$ cat src/rtl/uart_tx_mmio_pkg.sv
// Shared definitions for the memory-mapped UART transmitter: register
// offsets, STATUS/CTRL bit positions and the transmit FSM encoding.
// Optional feature macro: UART_TX_PARITY_EN (adds a parity bit per frame).
package uart_tx_mmio_pkg;

  // Register byte offsets within the 16-byte window (addr[1:0] ignored).
  localparam logic [3:0] OFF_TXDATA = 4'h0;
  localparam logic [3:0] OFF_STATUS = 4'h4;
  localparam logic [3:0] OFF_CTRL   = 4'h8;
  localparam logic [3:0] OFF_RSVD   = 4'hC;

  // STATUS bit positions.
  localparam int STAT_BUSY    = 0;
  localparam int STAT_FULL    = 1;
  localparam int STAT_EMPTY   = 2;
  localparam int STAT_OVF     = 3;
  localparam int STAT_CNT_LSB = 8;
  localparam int STAT_CNT_W   = 7;

  // CTRL bit positions.
  localparam int CTRL_EN       = 0;
  localparam int CTRL_PAR_ODD  = 1;

  // Transmit FSM encoding; the parity build needs a fifth state.
`ifdef UART_TX_PARITY_EN
  typedef enum logic [2:0] {
    ST_IDLE   = 3'd0,
    ST_START  = 3'd1,
    ST_DATA   = 3'd2,
    ST_PARITY = 3'd3,
    ST_STOP   = 3'd4
  } state_t;
`else
  typedef enum logic [1:0] {
    ST_IDLE  = 2'd0,
    ST_START = 2'd1,
    ST_DATA  = 2'd2,
    ST_STOP  = 2'd3
  } state_t;
`endif

endpackage

$ cat src/rtl/uart_tx_mmio_sync_fifo.sv
// Synchronous circular FIFO with occupancy count. A push into a full FIFO is
// dropped even if a pop happens in the same cycle; a pop from an empty FIFO
// is ignored. dout always shows the head entry.
module sync_fifo #(
  parameter int WIDTH = 8,
  parameter int DEPTH = 8,
  parameter int CNT_W = $clog2(DEPTH + 1)
) (
  input  logic             clk,
  input  logic             reset,
  input  logic             push,
  input  logic             pop,
  input  logic [WIDTH-1:0] din,
  output logic [WIDTH-1:0] dout,
  output logic             full,
  output logic             empty,
  output logic [CNT_W-1:0] count
);

  localparam int PTR_W = $clog2(DEPTH);
  localparam logic [CNT_W-1:0] CNT_MAX = CNT_W'(DEPTH);

  logic [WIDTH-1:0] mem_q [DEPTH];
  logic [PTR_W-1:0] wr_ptr_q, wr_ptr_d;
  logic [PTR_W-1:0] rd_ptr_q, rd_ptr_d;
  logic [CNT_W-1:0] count_q, count_d;
  logic             do_push, do_pop;

  assign full    = (count_q == CNT_MAX);
  assign empty   = (count_q == '0);
  assign count   = count_q;
  assign dout    = mem_q[rd_ptr_q];
  assign do_push = push && !full;
  assign do_pop  = pop && !empty;

  // Pointer and count next-state; pointers wrap naturally (DEPTH is a power of two).
  always_comb begin
    wr_ptr_d = wr_ptr_q;
    rd_ptr_d = rd_ptr_q;
    count_d  = count_q;
    if (do_push) wr_ptr_d = wr_ptr_q + 1'b1;
    if (do_pop)  rd_ptr_d = rd_ptr_q + 1'b1;
    case ({do_push, do_pop})
      2'b10:   count_d = count_q + 1'b1;
      2'b01:   count_d = count_q - 1'b1;
      default: count_d = count_q;
    endcase
  end

  // Pointer/count registers; reset empties the FIFO.
  always_ff @(posedge clk or posedge reset) begin
    if (reset) begin
      wr_ptr_q <= '0;
      rd_ptr_q <= '0;
      count_q  <= '0;
    end else begin
      wr_ptr_q <= wr_ptr_d;
      rd_ptr_q <= rd_ptr_d;
      count_q  <= count_d;
    end
  end

  // Storage array; contents need no reset because count gates visibility.
  always_ff @(posedge clk) begin
    if (do_push) mem_q[wr_ptr_q] <= din;
  end

endmodule

$ cat src/rtl/uart_tx_mmio.sv
// Memory-mapped UART transmitter on the MEM-stage load/store bus.
// Stores to TXDATA queue bytes; a baud-rate FSM sends them as 8N1 frames.
// Optional feature macro: UART_TX_PARITY_EN (8E1/8O1 frames, CTRL bit1 = odd).
module uart_tx_mmio
  import uart_tx_mmio_pkg::*;
#(
  parameter int          CLKS_PER_BIT = 868,
  parameter int          FIFO_DEPTH   = 8,
  parameter logic [31:0] BASE_ADDR    = 32'h4000_0020
) (
  input  logic        clk,
  input  logic        reset,
  input  logic [31:0] addr,
  input  logic        mem_read,
  input  logic        mem_write,
  input  logic [31:0] write_data,
  output logic [31:0] read_data,
  output logic        hit,
  output logic        tx
);

  localparam int CNT_W  = $clog2(FIFO_DEPTH + 1);
  localparam int BAUD_W = $clog2(CLKS_PER_BIT);
  localparam logic [BAUD_W-1:0] BAUD_MAX = BAUD_W'(CLKS_PER_BIT - 1);

  // Bus decode.
  logic [3:0] reg_off;
  logic       wr_en, push;
  logic       unused_bits;

  assign hit         = (addr[31:4] == BASE_ADDR[31:4]);
  assign reg_off     = {addr[3:2], 2'b00};
  assign wr_en       = hit && mem_write;
  assign push        = wr_en && (reg_off == OFF_TXDATA);
  assign unused_bits = ^{addr[1:0], write_data[31:8]};

  // FIFO.
  logic [7:0]       fifo_dout;
  logic             fifo_full, fifo_empty, pop;
  logic [CNT_W-1:0] fifo_count;

  sync_fifo #(
    .WIDTH (8),
    .DEPTH (FIFO_DEPTH),
    .CNT_W (CNT_W)
  ) u_fifo (
    .clk   (clk),
    .reset (reset),
    .push  (push),
    .pop   (pop),
    .din   (write_data[7:0]),
    .dout  (fifo_dout),
    .full  (fifo_full),
    .empty (fifo_empty),
    .count (fifo_count)
  );

  // Control/status registers.
  logic overflow_q, overflow_d;
  logic tx_enable_q, tx_enable_d;
  logic parity_odd_q;
`ifdef UART_TX_PARITY_EN
  logic parity_odd_d;
`endif

  // Sticky overflow, enable and parity-mode updates from bus writes.
  always_comb begin
    overflow_d  = overflow_q;
    tx_enable_d = tx_enable_q;
    if (push && fifo_full) begin
      overflow_d = 1'b1;
    end else if (wr_en && (reg_off == OFF_STATUS) && write_data[STAT_OVF]) begin
      overflow_d = 1'b0;
    end
    if (wr_en && (reg_off == OFF_CTRL)) tx_enable_d = write_data[CTRL_EN];
`ifdef UART_TX_PARITY_EN
    parity_odd_d = parity_odd_q;
    if (wr_en && (reg_off == OFF_CTRL)) parity_odd_d = write_data[CTRL_PAR_ODD];
`endif
  end

  // Control/status register flops.
  always_ff @(posedge clk or posedge reset) begin
    if (reset) begin
      overflow_q  <= 1'b0;
      tx_enable_q <= 1'b1;
    end else begin
      overflow_q  <= overflow_d;
      tx_enable_q <= tx_enable_d;
    end
  end

`ifdef UART_TX_PARITY_EN
  // Parity mode flop.
  always_ff @(posedge clk or posedge reset) begin
    if (reset) parity_odd_q <= 1'b0;
    else       parity_odd_q <= parity_odd_d;
  end
`else
  assign parity_odd_q = 1'b0;
`endif

  // Transmit FSM state.
  state_t            state_q, state_d;
  logic [BAUD_W-1:0] baud_cnt_q, baud_cnt_d;
  logic [2:0]        bit_idx_q, bit_idx_d;
  logic [7:0]        shift_q, shift_d;
  logic              tx_q, tx_d;
  logic              baud_wrap;
`ifdef UART_TX_PARITY_EN
  logic              parity_q, parity_d;
`endif

  assign pop       = (state_q == ST_IDLE) && tx_enable_q && !fifo_empty;
  assign baud_wrap = (baud_cnt_q == BAUD_MAX);
  assign tx        = tx_q;

  // Readback words.
  logic [31:0] status_word, ctrl_word;

  // Assemble STATUS and CTRL readback values.
  always_comb begin
    status_word                                 = '0;
    status_word[STAT_BUSY]                      = (state_q != ST_IDLE);
    status_word[STAT_FULL]                      = fifo_full;
    status_word[STAT_EMPTY]                     = fifo_empty;
    status_word[STAT_OVF]                       = overflow_q;
    status_word[STAT_CNT_LSB +: STAT_CNT_W]     = STAT_CNT_W'(fifo_count);
    ctrl_word                                   = '0;
    ctrl_word[CTRL_EN]                          = tx_enable_q;
    ctrl_word[CTRL_PAR_ODD]                     = parity_odd_q;
  end

  // Combinational load data; zero unless this block is addressed by a load.
  always_comb begin
    read_data = '0;
    if (hit && mem_read) begin
      case (reg_off)
        OFF_STATUS: read_data = status_word;
        OFF_CTRL:   read_data = ctrl_word;
        default:    read_data = '0;
      endcase
    end
  end

  // FSM next-state: every state lasts CLKS_PER_BIT cycles, advancing on baud wrap.
  always_comb begin
    state_d    = state_q;
    baud_cnt_d = baud_wrap ? '0 : baud_cnt_q + 1'b1;
    bit_idx_d  = bit_idx_q;
    shift_d    = shift_q;
    tx_d       = tx_q;
`ifdef UART_TX_PARITY_EN
    parity_d   = parity_q;
`endif
    case (state_q)
      ST_IDLE: begin
        baud_cnt_d = '0;
        tx_d       = 1'b1;
        if (pop) begin
          shift_d   = fifo_dout;
          bit_idx_d = 3'd0;
          state_d   = ST_START;
          tx_d      = 1'b0;
`ifdef UART_TX_PARITY_EN
          parity_d  = (^fifo_dout) ^ parity_odd_q;
`endif
        end
      end
      ST_START: begin
        if (baud_wrap) begin
          state_d = ST_DATA;
          tx_d    = shift_q[0];
        end
      end
      ST_DATA: begin
        if (baud_wrap) begin
          if (bit_idx_q == 3'd7) begin
`ifdef UART_TX_PARITY_EN
            state_d = ST_PARITY;
            tx_d    = parity_q;
`else
            state_d = ST_STOP;
            tx_d    = 1'b1;
`endif
          end else begin
            shift_d   = {1'b0, shift_q[7:1]};
            bit_idx_d = bit_idx_q + 3'd1;
            tx_d      = shift_q[1];
          end
        end
      end
`ifdef UART_TX_PARITY_EN
      ST_PARITY: begin
        if (baud_wrap) begin
          state_d = ST_STOP;
          tx_d    = 1'b1;
        end
      end
`endif
      ST_STOP: begin
        if (baud_wrap) begin
          state_d = ST_IDLE;
          tx_d    = 1'b1;
        end
      end
      default: begin
        state_d    = ST_IDLE;
        baud_cnt_d = '0;
        tx_d       = 1'b1;
      end
    endcase
  end

  // FSM registers with registered serial output; reset forces the line idle.
  always_ff @(posedge clk or posedge reset) begin
    if (reset) begin
      state_q    <= ST_IDLE;
      baud_cnt_q <= '0;
      bit_idx_q  <= '0;
      shift_q    <= '0;
      tx_q       <= 1'b1;
`ifdef UART_TX_PARITY_EN
      parity_q   <= 1'b0;
`endif
    end else begin
      state_q    <= state_d;
      baud_cnt_q <= baud_cnt_d;
      bit_idx_q  <= bit_idx_d;
      shift_q    <= shift_d;
      tx_q       <= tx_d;
`ifdef UART_TX_PARITY_EN
      parity_q   <= parity_d;
`endif
    end
  end

endmodule

$ cat config.mk
export PLATFORM = asap7
export DESIGN_NAME = uart_tx_mmio
export DESIGN_NICKNAME = d
export VERILOG_FILES = /design/src/rtl/uart_tx_mmio_pkg.sv /design/src/rtl/uart_tx_mmio_sync_fifo.sv /design/src/rtl/uart_tx_mmio.sv
export SDC_FILE = /design/constraint.sdc
export NUM_CORES = 1
export LEC_CHECK = 0
export BUFFER_PORTS_ARGS = -buffer_cell BUFx2_ASAP7_75t_R
export CORE_ASPECT_RATIO = 1.4
export CORE_MARGIN = 2.5
export CORE_UTILIZATION = 26
export CORNER = TC
export DETAILED_ROUTE_END_ITERATION = 16
export HOLD_SLACK_MARGIN = 15.0
export PLACE_DENSITY = 0.5
export SKIP_CTS_REPAIR_TIMING = 1
export SLEW_MARGIN = 25
export SYNTH_ARGS = -nofsm -noshare
export SYNTH_HDL_FRONTEND = slang
export SYNTH_SLANG_ARGS = --single-unit
$ cat constraint.sdc
# times in ps, capacitances in fF
create_clock -name clk -period 1280 [get_ports clk]
set_input_delay 256 -clock clk [delete_from_list [all_inputs] [get_ports clk]]
set_output_delay 256 -clock clk [all_outputs]
set_load 2 [all_outputs]
== After elaboration in Yosys (flattened, before gate mapping) ==
Memory sizes are Yosys's and may differ from the RTL's.
Cells that the tools add are included.
Word-level totals
  memories: 1
  flip-flop bits (word level): 36
  bits in writable memories: 64
  output and inout bits: 34
Cells by class
  reductions and logical operators: 23
  mux-type cells: 29
  equal/unequal tests: 17
  add/sub/neg operators: 6
Memories
  u_fifo.mem_q: depth 8, width 8, read ports 1, clocked after Yosys merged registers in 0, wr ports 1, line uart_tx_mmio_sync_fifo.sv:23  | logic [WIDTH-1:0] mem_q [DEPTH];
Operators with widths (number)
  == test 28 x 27 -> 1 bit, second input constant: 1
  two-way mux 8 bit: 3
  one-hot mux 12 bit (2 select lines): 1
  two-way mux 10 bit: 2
  one-hot mux 8 bit (2 select lines): 1
  two-way mux 12 bit: 1
  logical AND 1 bit: 11
  adder 10 x 1 -> 10 bit, second input constant: 1
  == test 10 bit, second input constant: 1
  two-way mux 2 bit: 5
  != test 2 bit, second input constant: 5
  adder 3 x 1 -> 3 bit, second input constant: 3
  two-way mux 1 bit: 9
  two-way mux 3 bit: 3
  == test 2 bit, second input constant: 4
  logical NOT 4 bit: 2
  one-hot mux 2 bit (4 select lines): 1
  one-hot mux 4 bit (2 select lines): 1
  nonzero test 2 bit: 4
  == test 2 x 1 -> 1 bit, second input constant: 3
  one-hot mux 3 bit (2 select lines): 1
  AND reduction 5 bit: 1
  adder 4 x 1 -> 4 bit, second input constant: 1
  == test 4 bit, second input constant: 1
  8 further kinds: 9

== Depth between registers and ports, before layout ==
Gate-level depths: netlist (run 1).
  depth after elaboration: 6
  gate-level depth with buffers: 11
  mapped depth without buffers: 9

== Modules after synthesis ==
From an unflattened synthesis (run 1), not the netlist that was laid out.
Unflattened totals
  cells, all modules: 645
  area, all modules: 80.496 um^2
Modules (own cells, without submodules)
  sync_fifo: times used 1, area each 55.725 um^2, sequential area each 22.453 um^2, cells each 452
  uart_tx_mmio: times used 1, area each 24.771 um^2, sequential area each 9.856 um^2, cells each 193

== Least setup slack after synthesis (run 1) ==
Ideal clock, no wire load.
  kind: input -> output
  start: input port addr[18]
  end: output port read_data[1]
  path buffers: 1
  arrival time: 480.1 ps
  stages: 6
  slack: 543.9 ps
  path through: OR4x1 > OR5x1 > OR3x1 > OR5x1 > BUFx2 > NOR3x1
On the way
  word-level cells in the longest chain between the ends: 3
RTL lines
  start: declaration: line uart_tx_mmio.sv:13  | input logic [31:0] addr,
  == test 28 x 27 -> 1 bit: line uart_tx_mmio.sv:31  | assign hit = (addr[31:4] == BASE_ADDR[31:4]);
  logical AND 1 bit: line uart_tx_mmio.sv:137  | if (hit && mem_read) begin
  two-way mux 12 bit: line uart_tx_mmio.sv:137
  end: declaration: line uart_tx_mmio.sv:17  | output logic [31:0] read_data,
Every way passes these cells.

== Worst setup path after layout (run 1) ==
Same ends and word-level chain as after synthesis.

==> results.md, run 1 <==
- # nets final: 746
- Total routed wirelength: 1790 um
- Final instance area: 88.75 um^2
- CTS tree: done
- Register-to-Register Path Depth: 7
- Power Total: 140.4 uW
- Largest net degree at the start of global routing: 86
- Share of cells above drive strength 1: 32.01%
- Adder-cell share of the synthesized area: 0.2551%
- Post-layout min period: 781.9 ps
- Seq pwr share: 58.0%
- Final TNS setup: 0 ps
- Synthesized area per cell: 0.1295 um^2
- FF-to-FF Start: state_q[0]
- Die area: 510.6 um^2
- Crit path DAT: 526 ps
- Dominant synthesized flop cell: DFFHQNx1
- Length of the first detailed-routing pass in iterations: 3
- Setup CP Type: in2out
- CP endpoint kind: output pin
- Ys async rst share: 36.00%
- WL M3: 906 um
- Slew Limit Fails: 0
- Site Rows: 76
- Synthesized flop and latch total: 100
- # diodes: 0
- GP Congestion: 0.5218
- Largest family of logic cells by synthesized area: compound AO/OA/AOI/OAI gates
- Layout Skew: 7.464 ps
- Clock group share of total power: 37.3%
- Final Non-Filler Cells: 833
- Mapped cell area: 80.02 um^2
- Initial core utilization: 26.45%
- Yosys top cell area share: 23.32%
- First DRT Iteration DRCs: 108
- Max Cap Violations: 0
- Status: finished, final reports clean
- Placed cells: 816
- Area leader, netlist: DFFHQNx1
- Max H-tree Level: 3
- Clock-pin slew on the worst setup and hold paths: 31 ps
- Wire per inst: 2.149 um
- Dpl hpwl: 1276 um
- Port bufs: 51
- Placed Instance Area: 85.86 um^2
- FMAX: 1279 MHz
- Max FO, Critical Path: 6
- Grt ovf: 0
- Sequential fraction of the synthesis area: 40.38%
- First-pass GRT wire length: 2726 um
- Die height: 25.76 um
- # IOs: 102
- R2R Path End: u_fifo.count[1]
- Area of the core: 302.5 um^2
- CP Launch Type: input port
- Net Sw Frac: 28.77%
- Setup Viol. Count Final: 0
- Vias: 5301
- Setup slack, reg-to-reg: 823 ps
- Area contributors post-synth: DFFHQNx1, DFFASRHQNx1, OAI21x1
- M4 WL post-DR: 108 um
- Clk root buf: BUFx4
- Antenna viol nets, final: 0
- Worst vdd ir: 0.5179 mV
- Fill cells: 1421
- YS warnings: 1
- Tot GR Track Use: 4.221%
- Compound-Gate Fraction of Synth Area: 26.64%
- Power Dens Cells: 1582 mW/mm^2
- Cts bufs inserted: 9
- Max transition margin: 47.65%
- WP data required: 1024 ps
- Leak pwr: 81.41 nW
- Netlist cell types: 33
- WHS Endpoint: bit_idx_q[2]
- Area delta synth->final: 10.91%
- Setup repair after global routing missed its margin: no
- Simple-gate portion of the synthesized area: 20.99%
- # clock sinks: 100
- WL M2: 691 um
- Worst Hold Class: reg2reg
- Worst skew pair latency: 71 ps
- CTS max path bufs: 2
- Mapped Cells: 618
- Combinational Power Share: 4.7%
- Final critical-path share of the clock period: 61.08%
- Hold-critical path depth: 1
- Worst-Margin Slew: 167.5 ps
- Vias in the first global route: 4922
- XOR/XNOR Fraction of Synth Area: 1.403%
- Pint: 99.93 uW
- Switching Power: 40.39 uW
- DRC viols: 0
- Vias per cell: 6.364
- Min-Delay Startpoint: bit_idx_q[2]
- Final Hold Viols: 0
- Die Width: 19.83 um
-- cells by family after synthesis --
family,after synthesis
AO/OA/AOI/OAI,189
AND/OR/NAND/NOR,185
buffers and inverters,134
flip-flops,100
XOR/XNOR,7
other,2
adder cells (fa/ha/maj),1
-- per-stage QoR --
step / util (%) / hold WS (ps) / setup slack [ps]
detailed placement: 28.38 / 58.21 / 496.9
CTS: 29.05 / 56.87 / 496.5
floorplan: - / 55.46 / 543.9
global route: 29.34 / 58.63 / 490.7
finish: 29.34 / 55.81 / 498.1
global placement: 28.38 / 57.87 / 496.9
-- cells in the final DEF (no fill, tap or decap), types with 12 or more instances in the layout --
cell type / instances
OA21x2: 67
OA211x2: 37
INVx1: 67
TIELOx1: 24
OR4x1: 13
DFFASRHQNx1: 36
BUFx2: 51
DFFHQNx1: 64
OR2x2: 12
NAND2x1: 41
OR3x1: 56
OAI21x1: 65
AND3x1: 25
TIEHIx1: 36
AND2x2: 13
NOR2x1: 14
-- cells in the mapped netlist (all sizes together) (8+ instances only) --
master and count:
AND2 13, AND3 25, BUF 67, DFFASRHQN 36, DFFHQN 64, INV 67, NAND2 41, NOR2 15
OA21 67, OA211 37, OA22 8, OAI21 65, OR2 12, OR3 56, OR4 13
-- area by class of cell --
class	count	area, um^2	share of cell area, %
repair buffers	57	5.001	5.635
multi-input cells	382	39.44	44.44
clock inverters	6	1.094	1.232
tie cells	60	2.624	2.957
clock buffers	9	0.9185	1.035
flip-flops and latches	100	32.31	36.41
inverters	67	2.931	3.302
well taps	152	4.432	4.994
-- flip-flops by register name (all words and copies together), names as in the netlist --
register         flops
u_fifo.mem_q        64
baud_cnt_q          10
shift_q              8
u_fifo.count         4
bit_idx_q            3
u_fifo.rd_ptr_q      3
u_fifo.wr_ptr_q      3
state_q              2
overflow_q           1
tx                   1
tx_enable_q          1
-- critical path, stage by stage --
cell,delay (ps)
BUFx2,15
OR4x1,36
OR5x1,58
OR3x1,37
OR5x1,75
NOR3x1,20
BUFx2,25
-- worst max path at each step --
stage                         from            to  cells after the start
after floorplan           addr[18]  read_data[1]                      6
after global placement    addr[18]  read_data[1]                      7
after detailed placement  addr[18]  read_data[1]                      7
after CTS                 addr[18]  read_data[1]                      7
after global routing      addr[18]  read_data[1]                      7
final                     addr[18]  read_data[1]                      7
-- power groups by stage --
stage	logic [mW]	registers [mW]	clock network (mW)
4_1_cts	0.00656	0.0815	0.0535
2_1_floorplan	0.00441	0.0849	0
6_report	0.00658	0.0815	0.0524
3_5_place_dp	0.00656	0.0849	0
5_1_grt	0.00717	0.0814	0.0563
3_3_place_gp	0.00654	0.0849	0
-- per-layer routing --
metal	vias up	part of all wire [%]	global-route usage (%)
M1	2148	-	-
M2	2942	39	8.789
M3	148	51	8.545
M4	63	6.0	1.464
M5	0	4.6	1.738
M6	0	0	0
M7	-	0	0
Note: power is estimated with default switching activity, not from simulation.
==> inputs of run 2 (changes only) <==
PLACE_DENSITY = 0.51   (was 0.5)
clock period = 710 ps   (was 1280 ps; I/O delays follow)
==> run 2 against run 1 <==
- core utilization is 0.25 points lower
- final area decreased by 0.85%
- setup slack worse by 340 ps
- critical path depth stayed put
- clock skew down 1.7 ps
- combinational power increased by 88%
- register-to-register slack lost 570 ps
- sequential power grew 80%
- sequential share of layout area is 0.31 points higher
==> results.md, run 2 (synthesis results as in run 1) <==
- # IOs: 102
- Max FO, Critical Path: 6
- # diodes: 0
- Final TNS setup: 0 ps
- Initial core utilization: 26.45%
- GP Congestion: 0.5222
- M4 WL post-DR: 104 um
- Max reg flops: 64
- Die height: 25.76 um
- Length of the first detailed-routing pass in iterations: 4
- CP endpoint kind: output pin
- Worst Hold Class: reg2reg
- # clock sinks: 100
- Worst vdd ir: 0.9232 mV
- WL M2: 712 um
- Max H-tree Level: 3
- Worst skew pair latency: 69 ps
- Max transition margin: 26.58%
- CTS max path bufs: 2
- Vias: 5440
- Site Rows: 76
- Grt ovf: 0
- Register-to-Register Path Depth: 7
- Area delta synth->final: 9.967%
- Vias per cell: 6.523
- Final Hold Viols: 0
- Port bufs: 51
- Share of cells above drive strength 1: 32.11%
- Largest registers: u_fifo.mem_q x64, baud_cnt_q x10, shift_q x8
- Total routed wirelength: 1812 um
- Crit path DAT: 413 ps
- Tot GR Track Use: 4.241%
- Wire per inst: 2.173 um
- Dpl hpwl: 1299 um
- WHS Endpoint: bit_idx_q[2]
- CTS tree: done
- First DRT Iteration DRCs: 124
- Largest reg by FF count: u_fifo.mem_q
- Final critical-path share of the clock period: 78.13%
- Hold slack: 55.59 ps
- WL M3: 903 um
- Die Width: 19.83 um
- Setup CP Type: in2out
- Post-layout min period: 554.7 ps
- CP Launch Type: input port
- DRC viols: 0
- Vias in the first global route: 4954
- Slew Limit Fails: 0
- Min-Delay Startpoint: bit_idx_q[2]
- Status: finished, final reports clean
- Clock-pin slew on the worst setup and hold paths: 32 ps
- Setup repair after global routing missed its margin: no
- Max Cap Violations: 0
- Placed Instance Area: 85.86 um^2
- Worst-Margin Slew: 235.0 ps
- Highest routed layer: M5
- Cts bufs inserted: 9
- FMAX: 1803 MHz
- Layout Skew: 5.767 ps
- Area of the core: 302.5 um^2
- Die area: 510.6 um^2
- Largest net degree at the start of global routing: 85
- Leak pwr: 78.80 nW
- R2R Path End: u_fifo.count[1]
- Clk root buf: BUFx4
- Antenna viol nets, final: 0
- First-pass GRT wire length: 2738 um
- WP data required: 568 ps
- # nets final: 746
- FF-to-FF Start: state_q[0]
- Final instance area: 87.99 um^2
- Setup Viol. Count Final: 0
- Most frequent cells in the layout: INVx1, OA21x2, OAI21x1, DFFHQNx1, OR3x1
- Setup slack, reg-to-reg: 255 ps
- Power Dens Cells: 2871 mW/mm^2
- Hold-critical path depth: 1
[run 2: cell count changes in the layout (fill, tap and decap cells not counted), sizes merged]
cell | before | now
CKINVDC | 2 | 1
INV | 71 | 72
BUF | 66 | 67
[run 2: critical path: stages]
cell    delay (ps)
BUFx2           15
OR4x1           36
OR5x1           58
OR3x1           37
OR5x1           75
NOR3x1          20
BUFx2           25
[run 2: through the flow]
step	utilization (%)	setup WS, ps	total power [mW]	std cells
floorplan	-	191.6	0.1610	676
detailed placement	28.38	155.2	0.1649	816
CTS	28.99	155.2	0.2546	832
finish	29.09	155.3	0.2526	834
global route	29.09	144.8	0.2608	834
global placement	28.38	156.2	0.1649	816
[run 2: power by group]
group	internal, mW	switching [mW]	leakage [nW]
clock	0.0307	0.0627	1.92
combinational	0.00410	0.00820	57.0
sequential	0.147	0.000000105	19.9
total	0.182	0.0709	78.8
[run 2: area by class of cell]
cell class                 count  area [um^2]
timing repair buffer          57        4.418
sequential                   100        32.31
clock inverter                 6       0.8019
tie                           60        2.624
clock buffer                  10        1.035
multi-input combinational    382        39.44
tap                          152        4.432
inverter                      67        2.931
fill                        1458        214.5
[run 2: metal layers]
metal,up-vias,global-route usage (%)
M5,0,1.954
M2,3051,8.977
M1,2149,-
M3,176,8.550
M6,0,0
M4,64,1.142
M7,-,0
[run 2: how the worst max path moves through the flow]
stage / from / endpoint
floorplan: addr[18] / u_fifo.count[1]
global route: addr[18] / read_data[1]
global placement: addr[18] / read_data[1]
finish: addr[18] / read_data[1]
detailed placement: addr[18] / read_data[1]
CTS: addr[18] / read_data[1]
